File: src/rtl/wb_extbus_master.sv
// wb_extbus_master: bridges async external byte-bus writes to Wishbone byte writes.
// Optional macro EXTBUS_TIMEOUT_EN bounds each Wishbone cycle to timeout_cycles clocks.
module wb_extbus_master #(
  parameter logic [31:0] base_addr      = 32'h8000_0000,
  parameter int          fifo_aw        = 2,
  parameter logic [31:0] timeout_cycles = 32'd255
) (
  input  logic        clk,
  input  logic        reset,
  input  logic [12:0] ext_addr,
  input  logic [7:0]  ext_data,
  input  logic        ext_nwe,
  input  logic        ext_noe,
  input  logic        ext_ncs,
  output logic [31:0] wb_adr_o,
  output logic [31:0] wb_dat_o,
  input  logic [31:0] wb_dat_i,
  output logic [3:0]  wb_sel_o,
  output logic        wb_we_o,
  output logic        wb_cyc_o,
  output logic        wb_stb_o,
  input  logic        wb_ack_i,
  input  logic        wb_err_i,
  output logic        overflow_o,
  output logic        err_o,
  output logic        busy_o
);

  localparam int DEPTH = 1 << fifo_aw;
  localparam logic [fifo_aw:0]   LP_FULL    = (fifo_aw+1)'(DEPTH);
  localparam logic [fifo_aw:0]   LP_CNT_ONE = 1;
  localparam logic [fifo_aw-1:0] LP_PTR_ONE = 1;

  typedef enum logic {
    ST_IDLE,
    ST_CYCLE
  } state_t;

  state_t r_state;
  state_t w_state_nxt;

  // nwe: [0]=stage1, [1]=stage2, [2]=edge-detect stage
  logic [2:0]  r_nwe_sync;
  logic [1:0]  r_ncs_sync;
  logic [12:0] r_addr_s1;
  logic [12:0] r_addr_s2;
  logic [7:0]  r_data_s1;
  logic [7:0]  r_data_s2;

  always_ff @(posedge clk) begin
    if (reset) begin
      r_nwe_sync <= 3'b111;
      r_ncs_sync <= 2'b11;
      r_addr_s1  <= '0;
      r_addr_s2  <= '0;
      r_data_s1  <= '0;
      r_data_s2  <= '0;
    end else begin
      r_nwe_sync <= {r_nwe_sync[1:0], ext_nwe};
      r_ncs_sync <= {r_ncs_sync[0], ext_ncs};
      r_addr_s1  <= ext_addr;
      r_addr_s2  <= r_addr_s1;
      r_data_s1  <= ext_data;
      r_data_s2  <= r_data_s1;
    end
  end

  logic        w_cap;
  logic        r_cap_v;
  logic [20:0] r_cap_ent;

  assign w_cap = r_nwe_sync[1] & ~r_nwe_sync[2] & ~r_ncs_sync[1];

  always_ff @(posedge clk) begin
    if (reset) begin
      r_cap_v   <= 1'b0;
      r_cap_ent <= '0;
    end else begin
      r_cap_v <= w_cap;
      if (w_cap) begin
        r_cap_ent <= {r_addr_s2, r_data_s2};
      end
    end
  end

  logic [20:0]        r_mem [DEPTH];
  logic [fifo_aw-1:0] r_wptr;
  logic [fifo_aw-1:0] r_rptr;
  logic [fifo_aw:0]   r_count;
  logic               w_empty;
  logic               w_full;
  logic               w_push;
  logic               w_pop;
  logic               w_drop;
  logic [20:0]        w_head;
  logic [12:0]        w_head_addr;
  logic [7:0]         w_head_data;

  assign w_empty     = (r_count == '0);
  assign w_full      = (r_count == LP_FULL);
  assign w_push      = r_cap_v & (~w_full | w_pop);
  assign w_drop      = r_cap_v & w_full & ~w_pop;
  assign w_head      = r_mem[r_rptr];
  assign w_head_addr = w_head[20:8];
  assign w_head_data = w_head[7:0];

  always_ff @(posedge clk) begin
    if (!reset && w_push) begin
      r_mem[r_wptr] <= r_cap_ent;
    end
  end

  always_ff @(posedge clk) begin
    if (reset) begin
      r_wptr  <= '0;
      r_rptr  <= '0;
      r_count <= '0;
    end else begin
      if (w_push) begin
        r_wptr <= r_wptr + LP_PTR_ONE;
      end
      if (w_pop) begin
        r_rptr <= r_rptr + LP_PTR_ONE;
      end
      if (w_push && !w_pop) begin
        r_count <= r_count + LP_CNT_ONE;
      end else if (w_pop && !w_push) begin
        r_count <= r_count - LP_CNT_ONE;
      end
    end
  end

  logic w_tmo;
  logic w_unused;

`ifdef EXTBUS_TIMEOUT_EN
  logic [31:0] r_tmo;

  always_ff @(posedge clk) begin
    if (reset || w_pop) begin
      r_tmo <= '0;
    end else if (r_state == ST_CYCLE) begin
      r_tmo <= r_tmo + 32'd1;
    end
  end

  // r_tmo+1 is the number of clocks the cycle has been on the bus
  assign w_tmo    = (r_state == ST_CYCLE) && ((r_tmo + 32'd1) >= timeout_cycles);
  assign w_unused = ^{wb_dat_i, ext_noe};
`else
  assign w_tmo    = 1'b0;
  assign w_unused = ^{wb_dat_i, ext_noe, timeout_cycles};
`endif

  logic w_done;
  logic w_fault;

  always_comb begin
    w_state_nxt = r_state;
    w_pop       = 1'b0;
    w_done      = 1'b0;
    w_fault     = 1'b0;
    unique case (r_state)
      ST_IDLE: begin
        if (!w_empty) begin
          w_pop       = 1'b1;
          w_state_nxt = ST_CYCLE;
        end
      end
      ST_CYCLE: begin
        if (wb_ack_i || wb_err_i || w_tmo) begin
          w_done      = 1'b1;
          w_fault     = wb_err_i | (w_tmo & ~wb_ack_i);
          w_state_nxt = ST_IDLE;
        end
      end
      default: begin
        w_state_nxt = ST_IDLE;
      end
    endcase
  end

  always_ff @(posedge clk) begin
    if (reset) begin
      r_state <= ST_IDLE;
    end else begin
      r_state <= w_state_nxt;
    end
  end

  logic        r_cyc;
  logic [31:0] r_adr;
  logic [31:0] r_dat;
  logic [3:0]  r_sel;
  logic        r_ovf;
  logic        r_err;

  always_ff @(posedge clk) begin
    if (reset) begin
      r_cyc <= 1'b0;
      r_adr <= '0;
      r_dat <= '0;
      r_sel <= '0;
      r_ovf <= 1'b0;
      r_err <= 1'b0;
    end else begin
      if (w_pop) begin
        r_cyc <= 1'b1;
        r_adr <= base_addr + {19'b0, w_head_addr};
        r_sel <= 4'b1000 >> w_head_addr[1:0];
        r_dat <= {4{w_head_data}};
      end else if (w_done) begin
        r_cyc <= 1'b0;
      end
      if (w_drop) begin
        r_ovf <= 1'b1;
      end
      if (w_done && w_fault) begin
        r_err <= 1'b1;
      end
    end
  end

  assign wb_adr_o   = r_adr;
  assign wb_dat_o   = r_dat;
  assign wb_sel_o   = r_sel;
  assign wb_we_o    = r_cyc;
  assign wb_cyc_o   = r_cyc;
  assign wb_stb_o   = r_cyc;
  assign overflow_o = r_ovf;
  assign err_o      = r_err;
  assign busy_o     = ~w_empty | r_cyc;

endmodule

File: config.mk
export PLATFORM = ihp-sg13g2
export DESIGN_NAME = wb_extbus_master
export DESIGN_NICKNAME = d
export VERILOG_FILES = /design/src/rtl/wb_extbus_master.sv
export SDC_FILE = /design/constraint.sdc
export NUM_CORES = 1
export LEC_CHECK = 0
export BUFFER_PORTS_ARGS = -buffer_cell sg13g2_buf_2
export CAP_MARGIN = 25
export CORE_MARGIN = 25
export CORE_UTILIZATION = 40
export DETAILED_ROUTE_END_ITERATION = 6
export HOLD_SLACK_MARGIN = 0.1
export MAX_ROUTING_LAYER = Metal4
export PLACE_DENSITY = 0.62
export SYNTH_ARGS = -nofsm -noshare
export SYNTH_HDL_FRONTEND = slang
export SYNTH_SLANG_ARGS = --single-unit
File: constraint.sdc
create_clock -name clk -period 3.4 [get_ports clk]
set_input_delay 0.17 -clock clk [delete_from_list [all_inputs] [get_ports clk]]
set_output_delay 0.17 -clock clk [all_outputs]
set_load 0.01 [all_outputs]
---- After elaboration in Yosys (flattened, before gate mapping) ----
Memories as Yosys holds them, arrays and structs flattened. A register that Yosys moved wholly into a read port is not among the register bits.
Cells that the tools add are included.
word-level totals
  bits in writable memories ............... 84
  memories kept ........................... 1
  bits in latches ......................... 0
  input port bits ......................... 60
  output and inout port bits .............. 74
  register bits after elaboration ......... 148
  bits in read-only memories .............. 0
cells by class
  div/mod/pow operators ................... 0
  muxes and demuxes ....................... 16
  add/sub/neg operators ................... 5
  bitwise logic cells ..................... 13
  equal/unequal tests ..................... 1
  shifts and indexed selects .............. 1
  order comparisons ....................... 0
  reductions and logical operators ........ 11
  multipliers ............................. 0
memory list
  memory  depth  bits a word  rd ports  clocked after memory_dff  write ports  line  text
  r_mem   4      21           1         1                         1            86    logic [20:0] r_mem [DEPTH];
operators by type and width
  operator                                           count
  adder 32 x 13 -> 32 bit (first input constant)     1
  two-way mux 1 bit                                  11
  two-way mux 3 bit                                  2
  inverter 1 bit                                     6
  AND 1 bit                                          5
  adder 2 x 1 -> 2 bit (second input constant)       2
  logical AND 1 bit                                  4
  two-way mux 2 bit                                  2
  nonzero test 2 bit                                 2
  right shift 4 x 2 -> 4 bit (first input constant)  1
  adder 3 x 1 -> 3 bit (second input constant)       1
  equality test 3 bit (second input constant)        1
  logical NOT 1 bit                                  3
  logical NOT 3 bit                                  1
  subtractor 3 x 1 -> 3 bit (second input constant)  1
  bitwise OR 1 bit                                   2
  case mux 1 bit (2 select lines)                    1
  logical OR 1 bit                                   1

---- Depth between registers and ports, before layout ----
Gate-level depths: netlist of the first run.
  word-level depth ........................ 9
  mapped depth ............................ 8
  depth with buffers taken out ............ 4

---- Worst setup path after synthesis of the first run ----
No wires, ideal clock.
  kind .................................... register to register
  start ................................... reg r_count[2]
  end ..................................... mem r_mem[1][10]
  data required time ...................... 3278 ps
  path buffers ............................ 4
  path slack .............................. 2310 ps
  arrival time ............................ 968 ps
  period minus slack after synthesis ...... 1090 ps
  stages on the path, launching flop included .. 9
  setup time .............................. 122 ps
  cell sequence ........................... dfrbpq_1 -> buf_8 -> nor2b_2 -> nand3_1 -> buf_4 -> and4_2 -> buf_8 -> buf_16 -> mux2_1
between the ends
  cells in the longest elaborated chain, start to end .. 8
  elaborated cells between the ends (all ways) .. 10
RTL lines
  element                                      line  text
  start, declared                              89    logic [fifo_aw:0] r_count;
  start signal, assigned                       126   r_count <= r_count + LP_CNT_ONE;
  start signal, assigned                       128   r_count <= r_count - LP_CNT_ONE;
  logical NOT 3 bit                            99    assign w_empty = (r_count == '0);
  two-way mux 1 bit                            165   if (!w_empty) begin
  two-way mux 1 bit                            163   unique case (r_state)
  bitwise OR 1 bit (*)                         101   assign w_push = r_cap_v & (~w_full | w_pop);
  AND 1 bit (*)                                101
  logical AND 1 bit (*)                        108   if (!reset && w_push) begin
  two-way mux 1 bit (*)                        108
  two-way mux 1 bit (not written as such) (*)  109   r_mem[r_wptr] <= r_cap_ent;
  end, declared                                86
Mark *: on every way between the ends. The rest lies on a longest branch, timed or not.

---- Worst setup path in the final report of the first run ----
  start ................................... in reset
  end ..................................... mem r_mem[0][2]
between the ends
  cells in the longest elaborated chain, start to end .. 4
RTL lines
  element                                  line  text
  start, declared                          9     input logic reset,
  logical NOT 1 bit                        108
  logical AND 1 bit                        108
  two-way mux 1 bit                        108
  two-way mux 1 bit (not written as such)  109
Every way passes these cells.

==> reports/results.ini, run 1 <==
[yosys]
synth_area_sq_um=14900
ys_seq_area_share_pct=63.1
ys_types=35
synth_cells=638
syn_area_per_cell_sq_um=23.4
ys_seq_elements=192
yosys_most_used_dff=dfrbpq_1
ys_warn_count=1

[power]
peakVddDrop_mv=4.35
p_leak_uw=1.24
p_per_area_nw_per_um2=286

[finish]
fin_cells=955
finalNetCount=1017
seq_area_sq_um=9410
diodes=0
syn_to_final_growth_pct=23.2
layout_common_cells=dfrbpq_1, tiehi, nand2_1
fin_area_sq_um=18400
drive_gt1_share_pct=14.5
fill_cells=1982
multi_input_area_sq_um=4430

[detailed_routing]
wire_per_inst_um=22.2
wirelength_mm=21.2
vias_per_cell=4.91
metal4_length_um=69
wl_metal3_mm=10.5
ant_nets=0
num_vias=4692
drc=0
metal2_length_mm=10.7
first_iter_violations=130
drt_pass1_iterations=4

[floorplan]
top_level_ports=134
rows=50
die_h_um=243
start_util_pct=41.0
core_sq_um=36400
dieArea_sq_um=59100
die_w_um=243
taps=0

[timing]
skew_ps=5.49
drv_fanout=1
tightest_slew_ps=704
fin_tns_setup_ps=0
finalSetupViolations=0
layout_min_cycle_time_ps=1760
rsz0062_at_grt=false
fmax_ghz=0.568
slew_headroom_pct=71.9
finalMaxSlewViolations=0
hold_viol_final=0
period_share_pct=51.8

[global_route]
antenna_found_initial=0
grt_max_degree=17
grt_pass1_wl_mm=33.5
grtUsageTotal_pct=6.74
grt_overflow=0
grt_pass1_vias=5301

[placed_design]
post-dp-hpwl_mm=15.8
dpl_cell_area_sq_um=16400
portBuffers=82
dp.cells=880
gp_congestion=0.673

[critical_path]
timing.rr.start=r_count[2]$_SDFFE_PP0P_
cp-start-kind=primary input
endpoint_kind=flop
cp_slowest_cell=nand4_1
crit_required_ps=3650
ff2ff_setup_slack_ps=1650
crit_path_frequent_cell=buf_1
path_class=in2reg
reg2reg_to=r_mem[0][2]$_DFFE_PP_
crit_start=reset
rr_worst_depth=5
worstPathCellList=dlygate4sd3_1 > buf_2 > buf_1 > nor2_1 > nand4_1 > buf_1 > mux2_1
crit_fanout=8
cpPeakStageDelay_ps=600
arrival_ps=2010

[worst_hold_path]
hp-class=reg2reg
min_delay_path_depth=1
min_from=r_addr_s1[12]$_SDFF_PP0_
worstHoldEndpoint=r_addr_s2[12]$_SDFF_PP0_

[clock_network]
htree_num_levels=5
cts_sinks=192
cts_tree=done
path_clk_slew_ps=30
clockBufferDepth=3
cts-root-buf=buf_8
cts_inserted_buffers=49
worstSkewPairLatency_ps=370
cts_setup_buffers=0

[run_status]
failed_checks=fanout limit
outcome=finished with violations

[run]
maxCapViolCount=0

repair_timing:
item	4_1_cts	5_1_grt
gates resized for setup	0	0
hold endpoints to repair	27	0
hold buffers	26	0
cells by family (layout without fill, tap and decap cells):
family / count (synthesis) / in the layout / synth area share, %
AND/OR/NAND/NOR: 177 / 177 / 9.87
multiplexers: 105 / 105 / 15.6
flip-flops: 192 / 192 / 63.1
AO/OA/AOI/OAI: 61 / 61 / 3.82
other: 2 / 210 / 0.0974
XOR/XNOR: 4 / 4 / 0.389
buffers and inverters: 97 / 206 / 7.12
flip-flops by register name (all words and copies together) (netlist names), 4 cells and up, named ones only:
register / count
r_addr_s2: 13
wb_dat_o: 8
wb_sel_o: 4
r_cap_ent: 21
wb_adr_o: 14
r_mem: 84
r_data_s1: 8
r_data_s2: 8
r_addr_s1: 13
report_power, final:
part | internal [uW] | switching (uW)
Sequential | 3100 | 8.07
Clock | 1390 | 655
Combinational | 52.4 | 52.7
area by class of cell:
| type | instances | area share [%] |
|---|---|---|
| Clock buffer | 49 | 8.19 |
| Inverter | 7 | 0.217 |
| Multi-Input combinational cell | 347 | 24.1 |
| Sequential cell | 192 | 51.2 |
| Tie cell | 210 | 8.29 |
| Timing Repair Buffer | 150 | 8.02 |
how the worst max path moves through the flow:
stage,end,depth (start not counted),slack (ps)
2_1_floorplan,r_mem[1][10]$_DFFE_PP_,8,2310
3_3_place_gp,r_mem[0][5]$_DFFE_PP_,5,1610
3_5_place_dp,r_mem[0][2]$_DFFE_PP_,5,1590
4_1_cts,r_mem[0][2]$_DFFE_PP_,7,1570
5_1_grt,r_mem[0][7]$_DFFE_PP_,5,1480
6_report,r_mem[0][2]$_DFFE_PP_,7,1640
layer usage:
metal,part of all wire [%],track usage [%],vias to the layer above
Metal5,0,-,-
Metal4,0.32,0,0
Metal3,49,8.74,8
Metal2,50,10.9,1966
Metal1,-,-,2718
per-stage QoR:
step / total power (uW) / setup WS, ps / hold slack, ps / utilization, %
final: 5260 / 1640 / 253 / 50.5
after global routing: 5410 / 1480 / 261 / 50.5
after CTS: 5300 / 1570 / 256 / 50.5
after detailed placement: 3210 / 1590 / 249 / 45.2
after global placement: 3210 / 1610 / 249 / 45.2
after floorplan: 3200 / 2310 / 246 / -
worst max-delay path: cells and delay by family:
family,cells,cell delay [ps]
AND/OR/NAND/NOR,2,700
multiplexers,1,190
buffers and inverters,4,940
Yosys cell counts (2+ instances only):
master | n | area share, %
nor2_1 | 11 | 0.54
buf_1 | 65 | 3.2
mux2_1 | 82 | 10
dfrbpq_1 | 192 | 63
nor4_1 | 2 | 0.15
xnor2_1 | 4 | 0.39
a21oi_1 | 56 | 3.4
nor3_1 | 4 | 0.24
buf_4 | 6 | 0.58
inv_1 | 6 | 0.22
nand4_1 | 3 | 0.22
and2_1 | 2 | 0.12
or2_1 | 6 | 0.37
buf_8 | 10 | 1.6
buf_2 | 5 | 0.30
mux4_1 | 21 | 5.4
a21o_1 | 3 | 0.26
mux2_2 | 2 | 0.27
nand2_1 | 89 | 4.3
nand3_1 | 5 | 0.30
buf_16 | 4 | 1.2
and3_1 | 2 | 0.17
nor2b_1 | 45 | 2.7
nand3b_1 | 2 | 0.17
No activity file was read; power rests on OpenSTA's default activity.
==> run 2: changes to the inputs <==
- ABC_AREA: not set -> 1
- clock period: 3.4 -> 1.7 ns (I/O delays scaled with it)
==> run 2 against run 1 <==
Against the previous run:
- the run still ends with fanout limit unresolved
- sequential power is 120% higher
- routed wire length up 10%
- non-clock buffer count rose by 42
- critical path type is now reg2reg
- largest cell class unchanged
- largest power group unchanged
==> reports/results.ini, run 2 <==
[clock_network]
cts_sinks=192  ; unchanged
cts-root-buf=buf_8  ; unchanged
path_clk_slew_ps=30  ; about the same
cts_tree=done  ; unchanged
ctsResizeCount=0  ; unchanged
htree_num_levels=5  ; unchanged
worstSkewPairLatency_ps=370  ; about the same
clockBufferDepth=3  ; unchanged
cts_inserted_buffers=49  ; unchanged

[power]
p_per_area_nw_per_um2=664  ; was 286 nW/um^2
power_uw=12400  ; was 5260 uW
p_leak_uw=1.21  ; was 1.24 uW
peakVddDrop_mv=18.4  ; was 4.35 mV

[timing]
finalMaxSlewViolations=0  ; unchanged
slew_headroom_pct=88.6  ; was 71.9%
rsz0062_at_grt=false  ; unchanged
final.setup.worst_slack_ps=336  ; was 1640 ps
finalSetupViolations=0  ; unchanged
hold_viol_final=0  ; unchanged
fmax_ghz=0.733
period_share_pct=80.3
drv_fanout=1  ; unchanged
fin_tns_setup_ps=0  ; unchanged
skew_ps=4.67  ; was 5.49 ps
tightest_slew_ps=286  ; was 704 ps
layout_min_cycle_time_ps=1360

[finish]
syn_to_final_growth_pct=25.7  ; was 23.2%
finalNetCount=1218  ; was 1017
largest_register=r_mem  ; unchanged
diodes=0  ; unchanged
drive_gt1_share_pct=12.6  ; was 14.5%
layout_common_cells=dfrbpq_1, tiehi, o21ai_1  ; was dfrbpq_1, tiehi, nand2_1
fin_cells=1156  ; was 955
fin_area_sq_um=18700  ; was 18400 sq um
largest_register_ffs=84  ; unchanged

[critical_path]
arrival_ps=1600  ; was 2010 ps
crit_required_ps=1940  ; was 3650 ps
cp-start-kind=flop  ; was primary input
path_class=reg2reg  ; was in2reg
endpoint_kind=flop  ; unchanged
crit_fanout=8  ; unchanged

[global_route]
grt_max_degree=17  ; unchanged
antenna_found_initial=0  ; unchanged
grt_pass1_wl_mm=37.3  ; was 33.5 mm
grt_pass1_vias=6034  ; was 5301
grtUsageTotal_pct=7.45  ; was 6.74%
grt_overflow=0  ; unchanged

[detailed_routing]
wirelength_mm=23.4  ; was 21.2 mm
wire_per_inst_um=20.2  ; was 22.2 um
wl_metal3_mm=11.6  ; was 10.5 mm
first_iter_violations=197  ; was 130
metal2_length_mm=11.6  ; was 10.7 mm
num_vias=5647  ; was 4692
drc=0  ; unchanged
vias_per_cell=4.88  ; was 4.91
metal4_length_um=140  ; was 69 um
top_layer=Metal4  ; unchanged
ant_nets=0  ; unchanged
drt_pass1_iterations=4  ; unchanged

[placed_design]
place_ws_ps=346  ; was 1590 ps
post-dp-hpwl_mm=17.9  ; was 15.8 mm
portBuffers=82  ; unchanged
dp.cells=1077  ; was 880
gp_congestion=0.674  ; was 0.673
dpl_cell_area_sq_um=16700  ; was 16400 sq um

[floorplan]
taps=0  ; unchanged
core_sq_um=36400  ; unchanged
dieArea_sq_um=59100  ; unchanged
start_util_pct=41.0  ; unchanged
die_h_um=243  ; unchanged
top_level_ports=134  ; unchanged
die_w_um=243  ; unchanged
rows=50  ; unchanged

[yosys]
ys_top_cells_by_count=dfrbpq_1, o21ai_1, nand2_1, a21oi_1, buf_1  ; was dfrbpq_1, nand2_1, mux2_1, buf_1, a21oi_1
ys_warn_count=1  ; unchanged
yosysTopAreaCellShare_pct=63.1  ; about the same
synth_area_sq_um=14900  ; unchanged
ys_seq_area_share_pct=63.1  ; about the same
synth_most_common_cell=dfrbpq_1  ; unchanged
yosys_most_used_dff=dfrbpq_1  ; unchanged
ys_seq_elements=192  ; unchanged
ys_types=29  ; was 35
synth_cells=803  ; was 638
syn_area_per_cell_sq_um=18.6  ; was 23.4 sq um
yosys.area.top_type=dfrbpq_1  ; unchanged
ys_top_cells_by_area=dfrbpq_1, o21ai_1, nand2_1  ; was dfrbpq_1, mux2_1, mux4_1

[run]
maxCapViolCount=0  ; unchanged

[run_status]
failed_checks=fanout limit  ; unchanged
outcome=finished with violations  ; unchanged

[worst_hold_path]
hp-class=in2reg  ; was reg2reg

[run 2: metal layers]
metal / vias up / track usage, %
Metal1: 3265 / -
Metal2: 2337 / 12.1
Metal3: 45 / 9.67
Metal4: 0 / 0
Metal5: - / -
[run 2: per-stage QoR]
step	util, %	hold slack [ps]
floorplan	-	175
global placement	46.0	240
detailed placement	46.0	240
CTS	51.5	215
global route	51.5	214
finish	51.5	239
[run 2: repair_timing]
item	4_1_cts	5_1_grt
hold buffers	30	0
endpoints found under the hold margin	28	0
setup buffers	0	0
[run 2: worst max-delay path, stage by stage (launching register included)]
cell and delay, ps:
dfrbpq_1 200, nor2_2 130, a21oi_2 170, nand4_1 70, buf_1 190, buf_1 130, buf_1 150, buf_1 110
nand2_1 50, o21ai_1 40
[run 2: layout make-up]
cell class | instances | area, sq um
fill | 2022 | 17600
sequential | 192 | 9410
multi-input combinational | 453 | 4130
timing repair buffer | 192 | 1840
tie | 210 | 1520
clock buffer | 49 | 1500
inverter | 60 | 334
[run 2: logic make-up after synthesis]
group / synth area share (%)
AO/OA/AOI/OAI: 14.1
AND/OR/NAND/NOR: 11.2
flip-flops: 63.1
buffers and inverters: 9.09
multiplexers: 2.31
other: 0.0974
XOR/XNOR: 0.0974
[run 2: report_power, final]
group / internal (uW) / switching [uW]
logic: 670 / 897
clock network: 2790 / 1310
registers: 6600 / 163
total: 10100 / 2370
[run 2: worst paths after layout]
kind | endpoint | from | slack [ps] | cells past startpoint
worst max-delay path | r_mem[1][20]$_DFFE_PP_ | r_count[0]$_SDFFE_PP0P_ | 340 | 9
worst min-delay path | r_nwe_sync[0]$_SDFF_PP1_ | ext_nwe | 240 | 3
worst max register to register | r_mem[1][20]$_DFFE_PP_ | r_count[0]$_SDFFE_PP0P_ | 340 | 9
worst min register to register | r_data_s2[7]$_SDFF_PP0_ | r_data_s1[7]$_SDFF_PP0_ | 250 | 1
==> run 3: changes to the inputs <==
- ABC_AREA: 1 -> 0
- clock period: 1.7 -> 1.3 ns (I/O delays scaled with it)
==> run 3 against run 2 <==
Against the previous run:
- the run still ends with fanout limit unresolved
- routed wire length decreased by 9.8%
- clock skew is 0.77 ps higher
- sequential cell count unchanged
- critical endpoint is now r_mem[1][0]$_DFFE_PP_
- global-route usage down 0.75 points
- clock-buffer cell count stayed put
- non-clock buffer count is 22 lower
- largest power group unchanged
- sequential power is 20% higher
==> reports/results.ini, run 3 (synthesis gave the netlist of run 1 again) <==
[run_status]
outcome=finished with violations  ; unchanged
failed_checks=fanout limit  ; unchanged

[detailed_routing]
drt_pass1_iterations=4  ; unchanged
wl_metal3_mm=10.6  ; was 11.6 mm
wirelength_mm=21.1  ; was 23.4 mm
vias_per_cell=4.92  ; was 4.88
metal2_length_mm=10.5  ; was 11.6 mm
metal4_length_um=31  ; was 140 um
wire_per_inst_um=21.6  ; was 20.2 um
ant_nets=0  ; unchanged
drc=0  ; unchanged
num_vias=4797  ; was 5647
first_iter_violations=163  ; was 197

[clock_network]
worstSkewPairLatency_ps=370  ; about the same
cts-root-buf=buf_8  ; unchanged
cts_sinks=192  ; unchanged
cts_tree=done  ; unchanged
htree_num_levels=5  ; unchanged
path_clk_slew_ps=30  ; about the same
clockBufferDepth=3  ; unchanged
cts_inserted_buffers=49  ; unchanged

[critical_path]
arrival_ps=1440  ; was 1600 ps
crit_required_ps=1550  ; was 1940 ps
critPathTopFamily=buffers and inverters  ; unchanged
crit_path_frequent_cell=buf_2  ; was buf_1
cp_slowest_cell=and4_2  ; was dfrbpq_1
worstPathCellList=inv_2 > nand3_1 > buf_2 > and4_2 > buf_2 > mux2_2  ; was nor2_2 > a21oi_2 > nand4_1 > buf_1 > buf_1 > buf_1 > buf_1 > nand2_1 > o21ai_1
rr_worst_depth=6  ; was 9
path_class=reg2reg  ; unchanged
critPathBufInv=3  ; was 4
cpPeakStageDelay_ps=240  ; was 200 ps
cp-start-kind=flop  ; unchanged
endpoint_kind=flop  ; unchanged
cp_num_cells=6  ; was 9
crit_fanout=8  ; unchanged

[timing]
finalSetupViolations=0  ; unchanged
period_share_pct=91.2  ; was 80.3%
layout_min_cycle_time_ps=1190  ; was 1360 ps
drv_fanout=1  ; unchanged
tightest_slew_ps=392  ; was 286 ps
finalMaxSlewViolations=0  ; unchanged
skew_ps=5.44  ; was 4.67 ps
rsz0062_at_grt=false  ; unchanged
hold_viol_final=0  ; unchanged
final.setup.worst_slack_ps=114  ; was 336 ps
slew_headroom_pct=84.4  ; was 88.6%
fmax_ghz=0.843  ; was 0.733 GHz

[global_route]
grtUsageTotal_pct=6.70  ; was 7.45%
grt_overflow=0  ; unchanged
grt_max_degree=17  ; unchanged
grt_pass1_wl_mm=33.4  ; was 37.3 mm
grt_pass1_vias=5431  ; was 6034
antenna_found_initial=0  ; unchanged

[power]
p_leak_uw=1.22  ; was 1.21 uW
power_uw=13800  ; was 12400 uW
peakVddDrop_mv=16.4  ; was 18.4 mV
p_per_area_nw_per_um2=741  ; was 664 nW/um^2

[floorplan]
rows=50  ; unchanged
start_util_pct=41.0  ; unchanged
core_sq_um=36400  ; unchanged
die_w_um=243  ; unchanged
dieArea_sq_um=59100  ; unchanged
die_h_um=243  ; unchanged
top_level_ports=134  ; unchanged
taps=0  ; unchanged

[placed_design]
dpl_cell_area_sq_um=16600  ; was 16700 sq um
place_ws_ps=-39.8  ; was 346 ps
gp_congestion=0.673  ; was 0.674
portBuffers=82  ; unchanged
post-dp-hpwl_mm=16.0  ; was 17.9 mm

[finish]
post-route-util_pct=51.1  ; was 51.5%
fin_area_sq_um=18600  ; was 18700 sq um
drive_gt1_share_pct=16.3  ; was 12.6%
syn_to_final_growth_pct=24.6  ; was 25.7%
largest_register_ffs=84  ; unchanged
finalNetCount=1037  ; was 1218
diodes=0  ; unchanged
layout_common_cells=dfrbpq_1, tiehi, buf_2  ; was dfrbpq_1, tiehi, o21ai_1
largest_register=r_mem  ; unchanged

[worst_hold_path]
hp-class=in2reg  ; unchanged
min_delay_path_depth=3  ; unchanged

[run]
maxCapViolCount=0  ; unchanged

[run 3: through the flow]
stage | cells | TNS (ps) | hold slack [ps]
6_report | 975 | 0 | 221
2_1_floorplan | 846 | 0 | 155
5_1_grt | 975 | 0 | 188
4_1_cts | 974 | 0 | 191
3_3_place_gp | 896 | -132 | 220
3_5_place_dp | 896 | -484 | 219
[run 3: worst paths after layout]
path / slack [ps] / from / end
worst min register to register: 260 / r_addr_s1[3]$_SDFF_PP0_ / r_addr_s2[3]$_SDFF_PP0_
worst max register to register: 110 / r_count[1]$_SDFFE_PP0P_ / r_mem[1][0]$_DFFE_PP_
worst max-delay path: 110 / r_count[1]$_SDFFE_PP0P_ / r_mem[1][0]$_DFFE_PP_
worst min-delay path: 220 / ext_data[4] / r_data_s1[4]$_SDFF_PP0_
[run 3: area by class of cell]
type                            count  area [sq um]
Tie cell                          210          1520
Clock buffer                       49          1500
Sequential cell                   192          9410
Inverter                            7          39.9
Timing Repair Buffer              170          1680
Multi-Input combinational cell    347          4430
Fill cell                        1999         17800
[run 3: worst min-delay path: stages]
cell	delay, ps
dlygate4sd3_1	360
buf_2	70
nor2b_1	60
[run 3: where the power goes]
part	internal, uW	switching (uW)	total [uW]
combinational	139	139	278
sequential	8100	21.2	8120
clock	3650	1720	5370
total	11900	1880	13800
[run 3: layer usage]
layer	vias to the layer above	global-route usage [%]	share of wire, %
Metal1	2752	-	-
Metal2	2028	10.6	50
Metal3	17	8.91	50
Metal4	0	0	0.15
Metal5	-	-	0
[run 3: timing repair]
action | CTS | global route
resized for setup | 0 | 1
setup buffers | 3 | 1
pin swaps | 1 | 2
endpoints found under the hold margin | 30 | 0
setup endpoints to repair | 18 | 19
hold buffers | 26 | 0
